## config.mk

```make
export PLATFORM = ihp-sg13g2
export DESIGN_NAME = mu_bcast_arbiter_flat
export DESIGN_NICKNAME = d
export VERILOG_FILES = /design/src/rtl/md_pkg.sv /design/src/rtl/mu_bcast_arbiter_if.sv /design/src/rtl/rr_arbiter.sv /design/src/rtl/mu_bcast_arbiter.sv /design/src/flat_wrapper.sv
export SDC_FILE = /design/constraint.sdc
export NUM_CORES = 1
export LEC_CHECK = 0
export ABC_CLOCK_PERIOD_IN_PS = 1300
export CAP_MARGIN = 20
export CORE_ASPECT_RATIO = 0.75
export CORE_MARGIN = 20
export CORE_UTILIZATION = 57
export CTS_BUF_LIST = sg13g2_buf_16
export CTS_CLUSTER_DIAMETER = 60
export DETAILED_ROUTE_END_ITERATION = 7
export DONT_BUFFER_PORTS = 1
export GPL_TIMING_DRIVEN = 0
export HOLD_SLACK_MARGIN = 0.03
export MAX_ROUTING_LAYER = Metal4
export PLACE_DENSITY = 0.78
export REMOVE_ABC_BUFFERS = 1
export SLEW_MARGIN = 20
export SYNTH_ARGS = -nofsm -noshare
export SYNTH_HDL_FRONTEND = slang
export SYNTH_SLANG_ARGS = --single-unit
```

## constraint.sdc

```tcl
create_clock -name clk -period 1.3 [get_ports clk]
set_clock_uncertainty 0.1 [all_clocks]
set_input_delay 0.13 -clock clk [delete_from_list [all_inputs] [get_ports clk]]
set_output_delay 0.13 -clock clk [all_outputs]
set_load 0.05 [all_outputs]
```

## src/rtl/md_pkg.sv

```systemverilog
// Shared definitions for the motion-update broadcast arbiter.
// Holds the phase FSM encodings, the default settle length and a pointer helper.
// No logic of its own; imported by the arbiter top.
package md_pkg;

  typedef enum logic [1:0] {
    MU_IDLE   = 2'd0,
    MU_BCAST  = 2'd1,
    MU_SETTLE = 2'd2,
    MU_DONE   = 2'd3
  } mu_state_t;

  // Three idle cycles cover the cache sequence WRITE_PARTICLE_NUM -> MOTION_UPDATE_DONE -> WAIT.
  localparam int SETTLE_CYCLES_DEFAULT = 3;

  // Next round-robin start position after index idx, wrapping at n.
  function automatic int rr_wrap_inc(input int idx, input int n);
    return (idx + 1 >= n) ? 0 : idx + 1;
  endfunction

endpackage

```

## src/rtl/mu_bcast_arbiter_if.sv

```systemverilog
// Requester-side and broadcast-side bus of the motion-update arbiter.
// master: the arbiter (consumes requests, drives grants and broadcast).
// slave: the surrounding environment (drives requests, observes broadcast).
interface mu_bcast_arbiter_if #(
  parameter int DATA_WIDTH    = 32,
  parameter int CELL_ID_WIDTH = 4,
  parameter int NUM_REQ       = 4
);
  logic [NUM_REQ-1:0]                 in_req_valid;
  logic [NUM_REQ-1:0]                 in_req_done;
  logic [NUM_REQ*3*DATA_WIDTH-1:0]    in_req_data;
  logic [NUM_REQ*3*CELL_ID_WIDTH-1:0] in_req_dst_cell;
  logic [NUM_REQ-1:0]                 out_req_ready;
  logic [3*DATA_WIDTH-1:0]            out_data;
  logic [3*CELL_ID_WIDTH-1:0]         out_dst_cell;
  logic                               out_data_valid;

  modport master (
    input  in_req_valid, in_req_done, in_req_data, in_req_dst_cell,
    output out_req_ready, out_data, out_dst_cell, out_data_valid
  );

  modport slave (
    output in_req_valid, in_req_done, in_req_data, in_req_dst_cell,
    input  out_req_ready, out_data, out_dst_cell, out_data_valid
  );
endinterface

```

## src/rtl/rr_arbiter.sv

```systemverilog
// Round-robin picker: first asserted request at or after ptr, with wrap-around.
// Latency: purely combinational, grant and index valid in the same cycle.
// Backpressure: none; the caller decides whether the grant is consumed.
module rr_arbiter #(
  parameter int NUM_REQ   = 4,
  parameter int IDX_WIDTH = 2
) (
  input  logic [NUM_REQ-1:0]   req,
  input  logic [IDX_WIDTH-1:0] ptr,
  output logic [NUM_REQ-1:0]   grant,
  output logic [IDX_WIDTH-1:0] idx,
  output logic                 any
);

  logic [IDX_WIDTH:0]   pos;
  logic [IDX_WIDTH-1:0] cand;

  // Walk the requesters starting at ptr and latch the first hit.
  always_comb begin
    grant = '0;
    idx   = '0;
    any   = 1'b0;
    pos   = '0;
    cand  = '0;
    for (int k = 0; k < NUM_REQ; k++) begin
      pos = {1'b0, ptr} + (IDX_WIDTH+1)'(k);
      if (pos >= (IDX_WIDTH+1)'(NUM_REQ)) begin
        pos = pos - (IDX_WIDTH+1)'(NUM_REQ);
      end
      cand = pos[IDX_WIDTH-1:0];
      if (!any && req[cand]) begin
        any         = 1'b1;
        grant[cand] = 1'b1;
        idx         = cand;
      end
    end
  end

endmodule

```

## src/rtl/mu_bcast_arbiter.sv

```systemverilog
// Motion-update broadcast arbiter and phase sequencer; optional grant counter under MU_ARB_BCAST_COUNT_EN.
// Latency: grant to registered broadcast 1 cycle; enable falls 1 cycle after all-done, done pulse SETTLE_CYCLES later.
// Backpressure: one-hot combinational ready; a requester waits (valid held) until it wins round-robin.
module mu_bcast_arbiter
  import md_pkg::*;
#(
  parameter int DATA_WIDTH    = 32,
  parameter int CELL_ID_WIDTH = 4,
  parameter int NUM_REQ       = 4,
  parameter int REQ_ID_WIDTH  = 2,
  parameter int SETTLE_CYCLES = SETTLE_CYCLES_DEFAULT,
  parameter int COUNT_WIDTH   = 16
) (
  input  logic               clk,
  input  logic               rst,
  input  logic               in_phase_start,
  mu_bcast_arbiter_if.master bus,
  output logic               motion_update_enable,
  output logic               out_phase_done,
  output logic               out_busy
`ifdef MU_ARB_BCAST_COUNT_EN
  ,
  output logic [COUNT_WIDTH-1:0] out_bcast_count
`endif
);

  localparam int SCW = $clog2(SETTLE_CYCLES + 1);

  if (NUM_REQ < 2 || (1 << REQ_ID_WIDTH) < NUM_REQ || SETTLE_CYCLES < 1 || COUNT_WIDTH < 1) begin : g_bad_params
    $error("mu_bcast_arbiter: illegal parameter combination");
  end

  mu_state_t               state;
  logic [REQ_ID_WIDTH-1:0] rr_ptr;
  logic [SCW-1:0]          settle_cnt;
  logic [NUM_REQ-1:0]      eligible;
  logic [NUM_REQ-1:0]      grant;
  logic [REQ_ID_WIDTH-1:0] win;
  logic                    any;
  logic                    all_done;

  logic [3*DATA_WIDTH-1:0]    req_data_arr [NUM_REQ];
  logic [3*CELL_ID_WIDTH-1:0] req_dst_arr  [NUM_REQ];

  for (genvar i = 0; i < NUM_REQ; i++) begin : g_unpack
    assign req_data_arr[i] = bus.in_req_data[i*3*DATA_WIDTH +: 3*DATA_WIDTH];
    assign req_dst_arr[i]  = bus.in_req_dst_cell[i*3*CELL_ID_WIDTH +: 3*CELL_ID_WIDTH];
  end

  // A requester that has declared done is never eligible, even if its valid is stuck high.
  assign eligible = bus.in_req_valid & ~bus.in_req_done;
  assign all_done = &bus.in_req_done;

  rr_arbiter #(
    .NUM_REQ  (NUM_REQ),
    .IDX_WIDTH(REQ_ID_WIDTH)
  ) u_rr (
    .req  (eligible),
    .ptr  (rr_ptr),
    .grant(grant),
    .idx  (win),
    .any  (any)
  );

  // Grants only exist while broadcasting, so every transfer lands inside the enable window.
  assign bus.out_req_ready = (state == MU_BCAST) ? grant : '0;

  // Phase FSM with registered enable, broadcast bus, busy and done pulse.
  always_ff @(posedge clk) begin
    if (rst) begin
      state                <= MU_IDLE;
      rr_ptr               <= '0;
      settle_cnt           <= '0;
      motion_update_enable <= 1'b0;
      out_phase_done       <= 1'b0;
      out_busy             <= 1'b0;
      bus.out_data_valid   <= 1'b0;
      bus.out_data         <= '0;
      bus.out_dst_cell     <= '0;
    end else begin
      bus.out_data_valid <= 1'b0;
      bus.out_data       <= '0;
      bus.out_dst_cell   <= '0;
      out_phase_done     <= 1'b0;
      case (state)
        MU_IDLE: begin
          if (in_phase_start) begin
            state                <= MU_BCAST;
            motion_update_enable <= 1'b1;
            out_busy             <= 1'b1;
          end
        end
        MU_BCAST: begin
          if (any) begin
            bus.out_data_valid <= 1'b1;
            bus.out_data       <= req_data_arr[win];
            bus.out_dst_cell   <= req_dst_arr[win];
            rr_ptr             <= REQ_ID_WIDTH'(rr_wrap_inc(int'(win), NUM_REQ));
          end
          if (all_done) begin
            state                <= MU_SETTLE;
            motion_update_enable <= 1'b0;
            settle_cnt           <= '0;
          end
        end
        MU_SETTLE: begin
          if (settle_cnt == SCW'(SETTLE_CYCLES - 1)) begin
            state          <= MU_DONE;
            out_phase_done <= 1'b1;
          end else begin
            settle_cnt <= settle_cnt + SCW'(1);
          end
        end
        MU_DONE: begin
          state    <= MU_IDLE;
          out_busy <= 1'b0;
        end
        default: begin
          state    <= MU_IDLE;
          out_busy <= 1'b0;
        end
      endcase
    end
  end

`ifdef MU_ARB_BCAST_COUNT_EN
  // Per-phase broadcast count: cleared on an accepted start, saturating, held after the phase ends.
  always_ff @(posedge clk) begin
    if (rst) begin
      out_bcast_count <= '0;
    end else if (state == MU_IDLE && in_phase_start) begin
      out_bcast_count <= '0;
    end else if (state == MU_BCAST && any && !(&out_bcast_count)) begin
      out_bcast_count <= out_bcast_count + 1'b1;
    end
  end
`endif

endmodule
```

## src/flat_wrapper.sv

```systemverilog
// flat-port wrapper written by rule: the top's interface ports become plain ports
module mu_bcast_arbiter_flat import md_pkg::*;
#(
  parameter int DATA_WIDTH    = 32,
  parameter int CELL_ID_WIDTH = 4,
  parameter int NUM_REQ       = 4,
  parameter int REQ_ID_WIDTH  = 2,
  parameter int SETTLE_CYCLES = SETTLE_CYCLES_DEFAULT,
  parameter int COUNT_WIDTH   = 16
)
  (clk, rst, in_phase_start, motion_update_enable, out_phase_done, out_busy, bus_in_req_valid, bus_in_req_done, bus_in_req_data, bus_in_req_dst_cell, bus_out_req_ready, bus_out_data, bus_out_dst_cell, bus_out_data_valid);
  mu_bcast_arbiter_if #(.DATA_WIDTH(DATA_WIDTH), .CELL_ID_WIDTH(CELL_ID_WIDTH), .NUM_REQ(NUM_REQ)) bus_i ();
  input  logic clk;
  input  logic rst;
  input  logic in_phase_start;
  output logic motion_update_enable;
  output logic out_phase_done;
  output logic out_busy;
  input wire logic [$bits(bus_i.in_req_valid)-1:0] bus_in_req_valid;
  input wire logic [$bits(bus_i.in_req_done)-1:0] bus_in_req_done;
  input wire logic [$bits(bus_i.in_req_data)-1:0] bus_in_req_data;
  input wire logic [$bits(bus_i.in_req_dst_cell)-1:0] bus_in_req_dst_cell;
  output wire logic [$bits(bus_i.out_req_ready)-1:0] bus_out_req_ready;
  output wire logic [$bits(bus_i.out_data)-1:0] bus_out_data;
  output wire logic [$bits(bus_i.out_dst_cell)-1:0] bus_out_dst_cell;
  output wire logic [$bits(bus_i.out_data_valid)-1:0] bus_out_data_valid;
  assign bus_i.in_req_valid = bus_in_req_valid;
  assign bus_i.in_req_done = bus_in_req_done;
  assign bus_i.in_req_data = bus_in_req_data;
  assign bus_i.in_req_dst_cell = bus_in_req_dst_cell;
  assign bus_out_req_ready = bus_i.out_req_ready;
  assign bus_out_data = bus_i.out_data;
  assign bus_out_dst_cell = bus_i.out_dst_cell;
  assign bus_out_data_valid = bus_i.out_data_valid;
  mu_bcast_arbiter #(.DATA_WIDTH(DATA_WIDTH), .CELL_ID_WIDTH(CELL_ID_WIDTH), .NUM_REQ(NUM_REQ), .REQ_ID_WIDTH(REQ_ID_WIDTH), .SETTLE_CYCLES(SETTLE_CYCLES), .COUNT_WIDTH(COUNT_WIDTH)) u_core (.clk(clk), .rst(rst), .in_phase_start(in_phase_start), .bus(bus_i), .motion_update_enable(motion_update_enable), .out_phase_done(out_phase_done), .out_busy(out_busy));
endmodule
```

==> metrics.csv, run 1 <==
metric;value;unit
failing_step;global routing;
ys_seq_area_share;46.0;%
die_h;169;µm
synth_xor_area_share;0.116;%
num_rows;33;
htreeDepth;5;
synth_cell_types;28;
worst-ep-kind;output port;
gp_congestion;1.03;
numPortBuffers;0;
antenna_found_initial;0;
worstEndpointGrtRepair;bus_out_req_ready[3];
root_buffer;buf_16;
synth_compound_area_share;1.67;%
clkSinkCount;118;
yosysWarnings;1;
yosys.area_share.simple;12.9;%
die_w;211;µm
io_pins;559;
clockBufferDepth;3;
hpwl;31600;µm
stop_error;[ERROR DPL-0033] detailed placement checks failed during check placement.;
status;did not finish;
cts_buffers;49;
syn_avg_cell_area;28.2;µm²
synth-seq-cells;118;
synth_comb_area_leader;multiplexers;
synthCells;446;
syn_area;12600;µm²
synth_mux_area_share;32.8;%
ys_dominant_reg_cell;dfrbpq_1;
initial_core_util;58.9;%
grt_max_degree;17;
[stage by stage]
stage / std cells / utilization (%) / setup TNS [ns] / setup WS (ns) / cell area (µm²)
3_5_place_dp: 580 / 61.3 / -97.80 / -1.41 / 13100
3_3_place_gp: 521 / 59.3 / -1324.96 / -12.56 / 12600
4_1_cts: 810 / 89.5 / -25.61 / -0.357 / 19100
2_1_floorplan: 521 / - / -1191.64 / -11.29 / 12600
[Yosys cell counts, drive strengths merged, types with 2 or more instances]
cell type	instances	area, µm²
dfrbpq	118	5780
nor2b	114	1320
mux4	108	4120
buf	42	777
nor2	10	72.6
o21ai	9	81.6
inv	7	38.1
nand2	6	43.5
a21oi	5	45.4
a22oi	4	43.4
nor3	4	36.3
nand2b	3	27.2
a21o	2	25.4
and2	2	18.1
and3	2	25.4
nand3b	2	25.4
nor4	2	21.8
[what timing repair did]
action                     in CTS
setup buffers                  38
hold buffers                  136
hold endpoints to repair       78
setup endpoints to repair     115
resized for setup             165
pin swaps                      11
gates cloned                    0
[kinds of logic after synthesis]
logic type | after synthesis
simple gates | 148
flops | 118
other cells | 1
mux | 108
compound gates | 21
xor+xnor | 1
buf+inv | 49
==> run 2: changes to the inputs <==
--- a/config.mk
+++ b/config.mk
@@ -5,19 +5,14 @@
 export SDC_FILE = /design/constraint.sdc
 export NUM_CORES = 1
 export LEC_CHECK = 0
-export ABC_CLOCK_PERIOD_IN_PS = 1300
+export ABC_CLOCK_PERIOD_IN_PS = 1700
 export CAP_MARGIN = 20
-export CORE_ASPECT_RATIO = 0.75
 export CORE_MARGIN = 20
-export CORE_UTILIZATION = 57
-export CTS_BUF_LIST = sg13g2_buf_16
-export CTS_CLUSTER_DIAMETER = 60
+export CORE_UTILIZATION = 40
 export DETAILED_ROUTE_END_ITERATION = 7
 export DONT_BUFFER_PORTS = 1
 export GPL_TIMING_DRIVEN = 0
-export HOLD_SLACK_MARGIN = 0.03
-export MAX_ROUTING_LAYER = Metal4
-export PLACE_DENSITY = 0.78
+export PLACE_DENSITY_LB_ADDON = 0.15
 export REMOVE_ABC_BUFFERS = 1
 export SLEW_MARGIN = 20
 export SYNTH_ARGS = -nofsm -noshare
==> constraint.sdc (replaced) <==
create_clock -name clk -period 1.7 [get_ports clk]
set_clock_uncertainty 0.1 [all_clocks]
set_input_delay 0.17 -clock clk [delete_from_list [all_inputs] [get_ports clk]]
set_output_delay 0.17 -clock clk [all_outputs]
set_load 0.05 [all_outputs]
==> metrics.csv, run 2 <==
metric;value;unit
initial_core_util;40.9;%
avgRoutedWirePerCell;49.3;µm
leakagePower;0.898;µW
core-area;30700;µm²
viasPerCell;6.21;
hold_ws;-0.0107;ns
hpwl;31700;µm
clkSinkCount;118;
drv_fanout;1;
ys_dominant_reg_cell;dfrbpq_1;
cp_data_required_time;1.43;ns
firstDrtPassIters;6;
grtUsageTotal;10.8;%
syn_avg_cell_area;28.2;µm²
gp_congestion;0.732;
cpMaxStageDelayCell;nor2_2;
top_regs;u_core.bus.out_data x96, u_core.bus.out_dst_cell x12;
hp-start;bus_in_req_dst_cell[33];
drv_cap;0;
ant_nets;0;
top_register;u_core.bus.out_data;
dieArea;47200;µm²
clk_latency;0.37;ns
violations;negative hold slack, max-fanout violations, negative setup slack;
power_density;490;nW/µm²
synth_top_area_share;46.0;%
rsz0062_at_grt;yes;
cts_tree;built;
n_antenna_cell;0;
hold_depth;2;
clockBufferDepth;3;
cts.reportedPaths.clkPinSlew;0.02;ns
relSlewSlack;72.1;%
arrival;1.55;ns
critPathBufInv;3;
mostFrequentLayoutCells;294 x dlygate4sd3_1, 118 x tiehi, 116 x dfrbpq_1, 108 x mux4_1, 80 x nor2b_2;
hold_violations;14;
largest_register_ffs;96;
netlist_top_cells_count;118 x dfrbpq_1, 108 x mux4_1, 79 x nor2b_2;
area_growth;64.1;%
total_power;10100;µW
final_common_cell;dlygate4sd3_1;
cp_slowest_stage_delay;0.24;ns
reg2reg_to;u_core.bus.out_data[53];
final-setup-viol-count;28;
taps;0;
max_freq;0.550;GHz
worst-r2r-cell-count;12;
grt_max_degree;17;
root_buffer;buf_8;
htreeDepth;5;
hold-path-endpoint;u_core.bus.out_dst_cell[9];
synthCells;446;
worstSetupPathType;reg -> out;
fin_nets;1397;
reg2reg_from;u_core.rr_ptr[1];
yosysTopAreaCell;dfrbpq_1;
ff2ff_setup_slack;-0.09;ns
io_pins;559;
irDropWorstVdd;0.00500;V
route.detailed.drc;0;
fin_crit_sh;107;%
tightestPinTransition;0.699;ns
start_kind;register;
critPathMostFrequentCell;nand2_2;
vias;5972;
syn_area;12600;µm²
drive_gt1_share;19.9;%
yosysMostFrequentCell;dfrbpq_1;
grt_pass1_vias;5350;
fin_ws;-0.118;ns
path_max_fanout;5;
num_rows;46;
status;finished with violations;
synth_cell_types;28;
grt_overflow;0;
wirelength;47400;µm
die_w;217;µm
fill_cells;1191;
crit_family;simple AND/OR/NAND/NOR gates;
period_needed;1.82;ns
drv_slew;0;
worstHoldPathType;in -> reg;
synth_area_leaders;dfrbpq_1 46%, mux4_1 33%, nor2b_2 8.0%, buf_16 3.2%, nor2b_1 2.5%;
die_h;217;µm
worstPathCellList;nand3b_1, nand2_2, a221oi_1, buf_4, buf_8, buf_16, nand2_2, nor2_2;
grt_pass1_wl;53300;µm
ys_seq_area_share;46.0;%
detail_route.iter0.violations;348;
endpoint_kind;output pin;
final_util;67.1;%
cts_buffers;49;
numPortBuffers;0;
antenna_found_initial;0;
synth-seq-cells;118;
yosysWarnings;1;
==> run 2: stage by stage <==
step,setup TNS [ns],cell area [µm²],cells,worst slack (ns)
floorplan,-1146.16,12600,521,-10.93
global placement,-1289.55,12600,521,-12.21
detailed placement,-56.01,13100,582,-1.05
CTS,-0.360,17400,794,-0.0853
global route,-5.43,20600,962,-0.207
finish,-1.51,20600,962,-0.118
==> run 2: logic make-up (layout without fill, tap and decap cells) <==
kind of cell	after synthesis	after routing	synth area share (%)
xor gates and xnor gates	1	1	0.116
DFF	118	118	46.0
and+or+nand+nor	148	148	12.9
muxes	108	108	32.8
AOI/OAI and AO/OA	21	21	1.67
other	1	118	0.0578
buffers and inverters	49	448	6.48
==> run 2: what timing repair did <==
item / 4_1_cts / 5_1_grt
resized for setup: 88 / 53
setup endpoints to repair: 114 / 91
endpoints found under the hold margin: 114 / 105
pin swaps: 7 / 9
hold buffers: 133 / 161
setup buffers: 23 / 12
==> run 2: worst max-delay path by stage <==
| stage | startpoint | slack [ns] | depth (start not counted) | endpoint |
|---|---|---|---|---|
| 2_1_floorplan | u_core.rr_ptr[1] | -10.93 | 4 | bus_out_req_ready[2] |
| 3_3_place_gp | u_core.rr_ptr[1] | -12.21 | 4 | bus_out_req_ready[2] |
| 3_5_place_dp | u_core.rr_ptr[1] | -1.05 | 10 | u_core.bus.out_data[53] |
| 4_1_cts | u_core.rr_ptr[1] | -0.09 | 8 | bus_out_req_ready[1] |
| 5_1_grt | u_core.rr_ptr[1] | -0.21 | 8 | bus_out_req_ready[1] |
| 6_report | u_core.rr_ptr[1] | -0.12 | 8 | bus_out_req_ready[1] |
==> run 2: metal layers <==
metal	share of wire [%]	GRT usage, %	wire length (µm)
Metal2	53	26.8	25100
Metal5	0.12	0	55
Metal3	43	17.1	20200
Metal4	4.4	0.261	2060
==> run 2: layout make-up <==
type	instances	area [µm²]	area share [%]
Timing Repair Buffer	382	6370	30.9
Multi-Input combinational cell	278	6000	29.1
Sequential cell	118	5780	28.1
Clock buffer	49	1500	7.30
Tie cell	118	856	4.16
Clock inverter	10	54.4	0.264
Inverter	7	43.5	0.211
==> run 2: report_power, final <==
group | switching, µW | internal (µW)
sequential | 252 | 3930
combinational | 583 | 1430
clock | 1110 | 2800
==> run 2: worst register-to-register path: cells and delay by family, from the launching register on <==
family,cells,stage delay (ns)
flip-flops,1,0.20
AND/OR/NAND/NOR,3,0.26
AO/OA/AOI/OAI,1,0.20
buffers and inverters,7,0.66
multiplexers,1,0.25
Power figures use the tool's default switching activity.
==> run 3: changes to the inputs <==
--- a/config.mk
+++ b/config.mk
@@ -8,7 +8,7 @@
 export ABC_CLOCK_PERIOD_IN_PS = 1700
 export CAP_MARGIN = 20
 export CORE_MARGIN = 20
-export CORE_UTILIZATION = 40
+export CORE_UTILIZATION = 30
 export DETAILED_ROUTE_END_ITERATION = 7
 export DONT_BUFFER_PORTS = 1
 export GPL_TIMING_DRIVEN = 0
==> metrics.csv, run 3 (synthesis gave the netlist of run 2 again) <==
metric;value;unit
wl_metal3;19500;µm
endpoint_kind;output pin;
max_freq;0.559;GHz
period_needed;1.79;ns
placed_area;13000;µm²
clkSinkCount;118;
metal4WireLength;796;µm
worstHoldPathType;in -> reg;
antenna_found_initial;0;
wirelength;44900;µm
num_rows;53;
gp_congestion;0.744;
initial_core_util;30.7;%
top_register;u_core.bus.out_data;
detail_route.iter0.violations;312;
final_common_cell;dlygate4sd3_1;
route.detailed.drc;0;
rsz0062_at_grt;yes;
drive_gt1_share;20.5;%
grt_max_degree;17;
avgRoutedWirePerCell;47.5;µm
vias;5665;
power_density;492;nW/µm²
core-area;40900;µm²
tightestPinTransition;0.389;ns
area_growth;62.0;%
clockBufferDepth;3;
layout.cells.non_filler;945;
drv_cap;0;
multi_input_area;6000;µm²
dieArea;59800;µm²
htreeDepth;5;
hold_ws;-0.0124;ns
cts.reportedPaths.clkPinSlew;0.02;ns
status;finished with violations;
n_antenna_cell;0;
violations;negative hold slack, max-fanout violations, negative setup slack;
ant_nets;0;
leakagePower;1.52;µW
routed.top_layer;Metal4;
numPortBuffers;0;
final-setup-viol-count;31;
mostFrequentLayoutCells;289 x dlygate4sd3_1, 118 x tiehi, 116 x dfrbpq_1, 108 x mux4_1, 79 x nor2b_2;
viasPerCell;5.99;
fin_area;20300;µm²
cts_tree;built;
worstSetupPathType;reg -> out;
fin_nets;1380;
top_regs;u_core.bus.out_data x96, u_core.bus.out_dst_cell x12;
hold_violations;24;
grt_pass1_vias;5328;
largest_register_ffs;96;
seqCellArea;5780;µm²
fin_crit_sh;105;%
root_buffer;buf_8;
taps;0;
post-place-ws;-1.74;ns
wl_metal2;24600;µm
clk_latency;0.36;ns
fin_ws;-0.0887;ns
dpl.cell_count;577;
final_util;49.8;%
irDropWorstVdd;0.0162;V
drv_slew;0;
grt_pass1_wl;52400;µm
grt_overflow;0;
drv_fanout;1;
cp_data_required_time;1.43;ns
hpwl;33600;µm
die_h;245;µm
arrival;1.52;ns
die_w;245;µm
cts_buffers;49;
start_kind;register;
grtUsageTotal;8.40;%
relSlewSlack;84.5;%
io_pins;559;
firstDrtPassIters;4;
fill_cells;2105;
path_max_fanout;5;
==> run 3: worst paths after layout <==
| path | cells past startpoint | start | endpoint | slack, ns |
|---|---|---|---|---|
| hold reg to reg | 2 | u_core.settle_cnt[1] | u_core.settle_cnt[1] | 0.23 |
| hold / removal | 2 | bus_in_req_data[368] | u_core.bus.out_data[80] | -0.01 |
| setup / recovery | 10 | u_core.rr_ptr[1] | bus_out_req_ready[1] | -0.09 |
| setup reg to reg | 14 | u_core.rr_ptr[1] | u_core.bus.out_data[32] | -0.09 |
==> run 3: report_power, final <==
group / switching [µW] / internal, µW
sequential: 253 / 3930
combinational: 535 / 1390
clock: 1110 / 2800
total: 1900 / 8120
==> run 3: per-layer routing <==
layer,global-route usage [%],vias to the layer above
Metal1,-,2770
Metal2,20.5,2779
Metal3,13.7,116
Metal4,0.133,0
Metal5,0,-
==> run 3: final cells by class <==
type	count	share of cell area, %
clock buffer	49	7.39
timing repair buffer	365	29.9
multi-input combinational	278	29.5
clock inverter	10	0.268
sequential	118	28.4
inverter	7	0.285
tie	118	4.21
==> run 3: timing repair <==
action	in CTS	in global routing
endpoints found under the hold margin	117	106
pin swaps	6	6
gates resized for setup	108	28
hold buffers	131	158
setup buffers	14	7
endpoints found under the setup margin	114	79
==> run 3: worst max-delay path, stage by stage (launching register included) <==
cell and delay [ns]:
dfrbpq_2 0.21, buf_8 0.09, inv_8 0.02, nand2_2 0.03, a221oi_1 0.16, buf_4 0.14, buf_8 0.07, buf_16 0.07
buf_16 0.06, nand2_2 0.07, nor2_2 0.22
==> run 3: per-stage QoR <==
stage,setup TNS [ns],total power (µW),hold WS (ns)
after global routing,-5.04,10300,-0.0415
after floorplan,-1146.16,6450,0.123
after CTS,-0.690,9790,-0.0481
after global placement,-1350.64,6900,0.133
after detailed placement,-94.60,5490,0.136
final,-1.57,10000,-0.0124
